**config.mk**
```make
export PLATFORM = asap7
export DESIGN_NAME = imem_loader_flat
export DESIGN_NICKNAME = d
export VERILOG_FILES = /design/src/rtl/imem_loader_if.sv /design/src/rtl/imem_loader.sv /design/src/flat_wrapper.sv
export SDC_FILE = /design/constraint.sdc
export NUM_CORES = 1
export LEC_CHECK = 0
export BUFFER_PORTS_ARGS = -buffer_cell BUFx2_ASAP7_75t_R
export CAP_MARGIN = 5
export CORE_ASPECT_RATIO = 0.8
export CORE_MARGIN = 1.2
export CORE_UTILIZATION = 53
export CORNER = TC
export CTS_CLUSTER_DIAMETER = 15
export CTS_CLUSTER_SIZE = 28
export DETAILED_ROUTE_END_ITERATION = 10
export PLACE_DENSITY_LB_ADDON = 0.15
export SLEW_MARGIN = 5
export SYNTH_ARGS = -nofsm -noshare
export SYNTH_HDL_FRONTEND = slang
export SYNTH_SLANG_ARGS = --single-unit
```
**constraint.sdc**
```tcl
# times in ps, capacitances in fF
create_clock -name clk -period 390 [get_ports clk]
set_clock_uncertainty 5 [all_clocks]
set_input_delay 78 -clock clk [delete_from_list [all_inputs] [get_ports clk]]
set_output_delay 78 -clock clk [all_outputs]
set_load 5 [all_outputs]
```
**src/rtl/imem_loader_if.sv**
```systemverilog
// Byte-stream input and instruction-memory write bus of the program loader.
// The slave side is the loader itself; the master side feeds bytes and watches writes.
interface imem_loader_if;
   logic        Start;
   logic [7:0]  ByteIn;
   logic        ByteValid;
   logic        ByteReady;
   logic        WrEn;
   logic [31:0] WrAddress;
   logic [31:0] WrWord;
   logic        CpuReset;
   logic        Busy;
   logic        Done;
   logic        Error;

   modport master (
      output Start, ByteIn, ByteValid,
      input  ByteReady, WrEn, WrAddress, WrWord, CpuReset, Busy, Done, Error
   );

   modport slave (
      input  Start, ByteIn, ByteValid,
      output ByteReady, WrEn, WrAddress, WrWord, CpuReset, Busy, Done, Error
   );
endinterface

```
**src/rtl/imem_loader.sv**
```systemverilog
// Loads a program image (16-bit word count, then MSB-first words) from a byte stream
// into instruction memory, holding the CPU in reset until the image is complete.
module imem_loader #(
   parameter int          MEM_WORDS = 64,
   parameter logic [31:0] BASE_ADDR = 32'h0000_0000
) (
   input  logic         clk,
   input  logic         reset,
   imem_loader_if.slave bus
);

   typedef enum logic [2:0] {
      IDLE,
      HDR_HI,
      HDR_LO,
      DATA,
      WRITE,
      DONE,
      ERR
   } state_t;

   state_t      stateQ, stateD;
   logic [15:0] countQ, countD;
   logic [15:0] wordCntQ, wordCntD;
   logic [1:0]  byteIdxQ, byteIdxD;
   logic [23:0] shiftQ, shiftD;
   logic [31:0] wrAddrQ, wrAddrD;
   logic [31:0] wrWordQ, wrWordD;
   logic        readyQ, readyD;
   logic        wrEnQ, wrEnD;
   logic        cpuRstQ, cpuRstD;
   logic        busyQ, busyD;
   logic        doneQ, doneD;
   logic        errQ, errD;

   logic        accept;
   logic [15:0] hdrCount;
   logic [15:0] nextWordCnt;

   assign accept      = bus.ByteValid & readyQ;
   assign hdrCount    = {countQ[15:8], bus.ByteIn};
   assign nextWordCnt = wordCntQ + 16'd1;

   always_ff @(posedge clk or posedge reset) begin
      if (reset) begin
         stateQ   <= IDLE;
         countQ   <= '0;
         wordCntQ <= '0;
         byteIdxQ <= '0;
         shiftQ   <= '0;
         wrAddrQ  <= BASE_ADDR;
         wrWordQ  <= '0;
         readyQ   <= 1'b0;
         wrEnQ    <= 1'b0;
         cpuRstQ  <= 1'b0;
         busyQ    <= 1'b0;
         doneQ    <= 1'b0;
         errQ     <= 1'b0;
      end else begin
         stateQ   <= stateD;
         countQ   <= countD;
         wordCntQ <= wordCntD;
         byteIdxQ <= byteIdxD;
         shiftQ   <= shiftD;
         wrAddrQ  <= wrAddrD;
         wrWordQ  <= wrWordD;
         readyQ   <= readyD;
         wrEnQ    <= wrEnD;
         cpuRstQ  <= cpuRstD;
         busyQ    <= busyD;
         doneQ    <= doneD;
         errQ     <= errD;
      end
   end

   // Outputs are registered from the next state so they line up with the state register.
   always_comb begin
      stateD   = stateQ;
      countD   = countQ;
      wordCntD = wordCntQ;
      byteIdxD = byteIdxQ;
      shiftD   = shiftQ;
      wrAddrD  = wrAddrQ;
      wrWordD  = wrWordQ;
      cpuRstD  = cpuRstQ;
      doneD    = doneQ;
      errD     = errQ;

      case (stateQ)
         IDLE, DONE, ERR: begin
            if (bus.Start) begin
               stateD   = HDR_HI;
               doneD    = 1'b0;
               errD     = 1'b0;
               cpuRstD  = 1'b1;
               wordCntD = '0;
            end
         end
         HDR_HI: begin
            if (accept) begin
               countD = {bus.ByteIn, countQ[7:0]};
               stateD = HDR_LO;
            end
         end
         HDR_LO: begin
            if (accept) begin
               countD   = hdrCount;
               byteIdxD = '0;
               if (hdrCount == 16'd0) begin
                  stateD  = DONE;
                  doneD   = 1'b1;
                  cpuRstD = 1'b0;
               end else if (hdrCount > 16'(MEM_WORDS)) begin
                  stateD = ERR;
                  errD   = 1'b1;
               end else begin
                  stateD = DATA;
               end
            end
         end
         DATA: begin
            if (accept) begin
               shiftD   = {shiftQ[15:0], bus.ByteIn};
               byteIdxD = byteIdxQ + 2'd1;
               if (byteIdxQ == 2'd3) begin
                  stateD  = WRITE;
                  wrWordD = {shiftQ, bus.ByteIn};
                  wrAddrD = BASE_ADDR + {14'd0, wordCntQ, 2'b00};
               end
            end
         end
         WRITE: begin
            wordCntD = nextWordCnt;
            if (nextWordCnt == countQ) begin
               stateD  = DONE;
               doneD   = 1'b1;
               cpuRstD = 1'b0;
            end else begin
               stateD = DATA;
            end
         end
         default: stateD = IDLE;
      endcase

      readyD = (stateD == HDR_HI) || (stateD == HDR_LO) || (stateD == DATA);
      wrEnD  = (stateD == WRITE);
      busyD  = readyD || (stateD == WRITE);
   end

   assign bus.ByteReady = readyQ;
   assign bus.WrEn      = wrEnQ;
   assign bus.WrAddress = wrAddrQ;
   assign bus.WrWord    = wrWordQ;
   assign bus.CpuReset  = cpuRstQ;
   assign bus.Busy      = busyQ;
   assign bus.Done      = doneQ;
   assign bus.Error     = errQ;

endmodule

```
**src/flat_wrapper.sv**
```systemverilog
// flat-port wrapper written by rule: the top's interface ports become plain ports
module imem_loader_flat 
#(
   parameter int          MEM_WORDS = 64,
   parameter logic [31:0] BASE_ADDR = 32'h0000_0000
)
  (clk, reset, bus_Start, bus_ByteIn, bus_ByteValid, bus_ByteReady, bus_WrEn, bus_WrAddress, bus_WrWord, bus_CpuReset, bus_Busy, bus_Done, bus_Error);
  imem_loader_if bus_i ();
  input  logic clk;
  input  logic reset;
  input wire logic [$bits(bus_i.Start)-1:0] bus_Start;
  input wire logic [$bits(bus_i.ByteIn)-1:0] bus_ByteIn;
  input wire logic [$bits(bus_i.ByteValid)-1:0] bus_ByteValid;
  output wire logic [$bits(bus_i.ByteReady)-1:0] bus_ByteReady;
  output wire logic [$bits(bus_i.WrEn)-1:0] bus_WrEn;
  output wire logic [$bits(bus_i.WrAddress)-1:0] bus_WrAddress;
  output wire logic [$bits(bus_i.WrWord)-1:0] bus_WrWord;
  output wire logic [$bits(bus_i.CpuReset)-1:0] bus_CpuReset;
  output wire logic [$bits(bus_i.Busy)-1:0] bus_Busy;
  output wire logic [$bits(bus_i.Done)-1:0] bus_Done;
  output wire logic [$bits(bus_i.Error)-1:0] bus_Error;
  assign bus_i.Start = bus_Start;
  assign bus_i.ByteIn = bus_ByteIn;
  assign bus_i.ByteValid = bus_ByteValid;
  assign bus_ByteReady = bus_i.ByteReady;
  assign bus_WrEn = bus_i.WrEn;
  assign bus_WrAddress = bus_i.WrAddress;
  assign bus_WrWord = bus_i.WrWord;
  assign bus_CpuReset = bus_i.CpuReset;
  assign bus_Busy = bus_i.Busy;
  assign bus_Done = bus_i.Done;
  assign bus_Error = bus_i.Error;
  imem_loader #(.MEM_WORDS(MEM_WORDS), .BASE_ADDR(BASE_ADDR)) u_core (.clk(clk), .reset(reset), .bus(bus_i));
endmodule
```
# Word-level counts from Yosys, hierarchy flattened
# Cells that the tools add are included.
# totals
regBits	115
in_bits	12
out_inout_bits	70
word_cells	88
# classes
add_sub_neg	2
n_lt_le_gt_ge	1
n_eq_ne	19
mux	31
bitwise_logic	3
reduce_logical	18
# ops
operator	n
16-bit one-hot mux with 2 select lines	2
16-bit two-way mux	2
3-bit two-way mux	8
16-bit by 1-bit adder with 16-bit output, second input constant	1
16-bit equality test	1
16-bit by 7-bit > comparator with 1-bit output, second input constant	1
16-bit logical NOT	1
3-bit one-hot mux with 5 select lines	1
3-bit by 2-bit equality test with 1-bit output, second input constant	4
3-bit equality test, second input constant	4
3-bit AND reduction	4
1-bit two-way mux	11
2-bit by 1-bit inequality test with 1-bit output, second input constant	5
5-bit AND reduction	2
8-bit two-way mux	1
3-bit by 1-bit equality test with 1-bit output, second input constant	2
1-bit one-hot mux with 3 select lines	2
2-bit nonzero test	3
2-bit two-way mux	2
2-bit inequality test, second input constant	2
2-bit one-hot mux with 2 select lines	1
2-bit AND reduction	2
3-bit logical NOT	1
1-bit logical OR	3
other kinds (7)	8

# Logic depth before layout (Yosys ltp)
# logic_depth
ltp_word	9
depth_mapped	9
mapped_depth_nobuf	7

# Worst setup path before layout
# No wires, ideal clock.
# synth_path
kind	reg2reg
start	register u_core.wordCntQ[4]
end	register u_core.doneQ, in the netlist u_core.bus.Done
arrival_ps	352.6
path_slack_ps	8.1
path_stages_with_launch	9
n_path_buf	1
path_cell_list	DFFASRHQNx1 > OR5x1 > BUFx6f > OR3x1 > XNOR2x1 > OR5x1 > OR5x1 > AO21x1 > AOI21x1
# synth_via
elab_chain_len	4
# synth_lines
item	line	source
start, declared	imem_loader.sv:24	logic [15:0] wordCntQ, wordCntD;
start signal, assigned	imem_loader.sv:62	wordCntQ <= wordCntD;
16-bit by 1-bit adder with 16-bit output	imem_loader.sv:42	assign nextWordCnt = wordCntQ + 16'd1;
16-bit equality test	imem_loader.sv:134	if (nextWordCnt == countQ) begin
2-bit by 1-bit inequality test with 1-bit output (no line)	n/a	
5-bit AND reduction (no line)	n/a	
end signal, assigned	imem_loader.sv:71	doneQ <= doneD;
end, declared	imem_loader.sv:33	logic doneQ, doneD;
# No other way between the ends.
# A chain may end at the register's enable or synchronous reset.

# Worst setup path after layout
# layout_path
start	register u_core.wordCntQ[4]
end	register u_core.cpuRstQ, in the netlist u_core.bus.CpuReset
# layout_via
elab_chain_len	4
# layout_lines
item	line	source
16-bit by 1-bit adder with 16-bit output	imem_loader.sv:42	
16-bit equality test	imem_loader.sv:134	
2-bit by 1-bit inequality test with 1-bit output (no line)	n/a	
5-bit AND reduction (no line)	n/a	
end signal, assigned	imem_loader.sv:69	cpuRstQ <= cpuRstD;
end, declared	imem_loader.sv:31	logic cpuRstQ, cpuRstD;
# No other way between the ends.

==> results.ini <==
[outcome]
status = finished clean

[die]
die-area_um2 = 231
io_pins = 82
initial_core_util_pct = 55.1
fp.dieW_um = 16.7
rows = 41
core_area_um2 = 157
die_y_um = 13.8

[logic_synthesis]
ys_types = 32
yosysWarnings = 1
synthCells = 601
ys_top_cells_by_count = 115 x DFFASRHQNx1, 86 x INVx1, 76 x OA21x2
synthFlopType = DFFASRHQNx1
yosysTopAreaCellShare_pct = 50.3
synth_area_leaders = DFFASRHQNx1 50%, OA21x2 9.0%, NAND2x1 7.1%
synth_area_leader_cell = DFFASRHQNx1
synth_most_common_cell = DFFASRHQNx1
mappedNetlistArea_um2 = 86.6
synth_area_per_cell_um2 = 0.144
async_flop_share_pct = 100
ys_seq_area_share_pct = 50.3
ys_ff_latch = 115

[place]
post-dp-hpwl_um = 1190
globalplace.congestion = 0.539
portBuffers = 65
dpl_cell_area_um2 = 98.0
pre_cts_ws_ps = 2.41

[detailed_routing]
drtIter0Drc = 158
num_vias = 5875
first_pass_iters = 3
vias_per_cell = 6.65
ant_nets = 0
route.detailed.drc = 0
wl_per_cell_um = 1.89
finalWirelength_um = 1670

[cts]
cts_resized = 0
cts_tree = built
cts_sinks = 115
clk_path_buf_depth = 2
htreeDepth = 4
cts_setup_buffers = 0
cts_buffers = 17
path_clk_slew_ps = 14
hold_buffers = 0
cts_root_buffer = BUFx4
clkLatencyLatePin_ps = 83

[min_path]
hp-class = in -> async

[finish]
finish.utilization_pct = 65.8
postLayoutCellArea_um2 = 103
area_delta_synth_final_pct = 19.5
diodes = 0
drive_above_1_share_pct = 32.3
fillers = 842
final_nets = 800

[timing]
finalSetupTns_ps = 0
holdWs_ps = 17.9
hold_viol_final = 0
setup_viol = 0
fin_crit_sh_pct = 98.2
worst_slew_pin_slew_ps = 198
slew_headroom_pct = 38.3
slew_viol_final = 0
period_needed_ps = 383
fmax_mhz = 2610
setup_slack_ps = 7.08
rsz0062_at_grt = no

[pwr]
power_frac_comb_pct = 39.5
p_sw_w = 0.000581
pwr-share-seq_pct = 35.1
power.share.clock_pct = 25.4
p_per_area_mw_per_mm2 = 15600
power.internal_w = 0.00103
switching_share_pct = 36.0
peakVddDrop_v = 0.00468
p_leak_nw = 78.5

[grt]
grt_max_degree = 83
grt-ovfl-total = 0
grt_use_total_pct = 8.91
grt_pass1_wl_um = 2670
grt_pass1_vias = 5447

[setup_path]
critPathLaunchType = register
worst-setup-path-type = reg -> reg
cp_max_fo = 8
end_kind = register
arrival_ps = 452
critPathRequiredTime_ps = 459

[flow_run]
maxCapViolCount = 0

==> power groups by stage <==
stage | Clock, W | Sequential [W] | Combinational [W]
6_report | 0.000409 | 0.000566 | 0.000638
5_1_grt | 0.000425 | 0.000574 | 0.000667
4_1_cts | 0.000412 | 0.000566 | 0.000640
3_5_place_dp | 0 | 0.000572 | 0.000636
3_3_place_gp | 0 | 0.000569 | 0.000629
2_1_floorplan | 0 | 0.000552 | 0.000543
==> final timing paths <==
check	depth (start not counted)	start	to	slack, ps
worst max-delay path	8	u_core.wordCntQ[4]$_DFFE_PP0P_	u_core.bus.CpuReset$_DFFE_PP0P_	7
worst min-delay path	2	reset	u_core.bus.WrWord[11]$_DFFE_PP0P_	18
worst max register to register	8	u_core.wordCntQ[4]$_DFFE_PP0P_	u_core.bus.CpuReset$_DFFE_PP0P_	7
worst min register to register	1	u_core.shiftQ[19]$_DFFE_PP0P_	u_core.shiftQ[19]$_DFFE_PP0P_	56
max in group asynchronous	3	reset	u_core.wordCntQ[0]$_DFFE_PP0P_	236
min in group clk	2	bus_ByteIn[6]	u_core.bus.WrWord[6]$_DFFE_PP0P_	24
==> metal layers <==
metal | track usage (%) | vias up | routed length (um)
M6 | 0 | 0 | 0
M1 | - | 2164 | -
M2 | 20.8 | 3256 | 627
M4 | 3.70 | 57 | 182
M5 | 2.51 | 0 | 42
M3 | 17.0 | 398 | 815
M7 | 0 | - | 0
==> logic make-up after synthesis <==
kind of cell	count (synthesis)	synth area share, %
and+or+nand+nor	166	17.5
AOI/OAI and AO/OA	155	18.6
buffers and inverters	140	9.16
DFF	115	50.3
xor gates and xnor gates	23	4.29
other	2	0.101
==> flip-flops by register name (all words and copies together), names as in the netlist <==
signal and cells:
u_core.bus.Busy 1, u_core.bus.WrAddress 16, u_core.bus.WrEn 1, u_core.bus.ByteReady 1, u_core.bus.CpuReset 1, u_core.shiftQ 24
u_core.wordCntQ 16, u_core.bus.WrWord 32, u_core.countQ 16, u_core.bus.Error 1, u_core.byteIdxQ 2, u_core.bus.Done 1
u_core.stateQ 3
==> metrics by stage <==
stage	total power, W	instances
floorplan	0.00109	730
global placement	0.00120	851
detailed placement	0.00121	851
CTS	0.00162	883
global route	0.00167	883
finish	0.00161	883
==> final cells by class <==
type / count / area [um2] / area share [%]
Tap cell: 82 / 2.39 / 2.31
Timing Repair Buffer: 93 / 7.48 / 7.23
Inverter: 86 / 3.82 / 3.69
Sequential cell: 115 / 43.6 / 42.1
Clock inverter: 1 / 0.0729 / 0.0705
Clock buffer: 31 / 5.37 / 5.19
Tie cell: 131 / 5.73 / 5.54
Multi-Input combinational cell: 344 / 35.0 / 33.8
==> cells in the final DEF, fill, tap and decap left out, types with 12 or more instances in the layout <==
cell type	count
AND2x2	20
AO21x1	31
AOI21x1	22
BUFx10	19
BUFx2	70
BUFx3	24
DFFASRHQNx1	115
INVx1	84
NAND2x1	70
OA21x2	76
OAI21x1	14
OR3x1	18
TIEHIx1	115
TIELOx1	16
XNOR2x2	12
==> critical path: stages (launching register included) <==
cell and delay, ps:
DFFASRHQNx1 60, OR5x2 74, BUFx3 33, AND3x1 19, OR3x1 27, OR5x1 44
OR5x1 56, AO21x1 29, AO21x2 25
(Power assumes the default switching activity.)
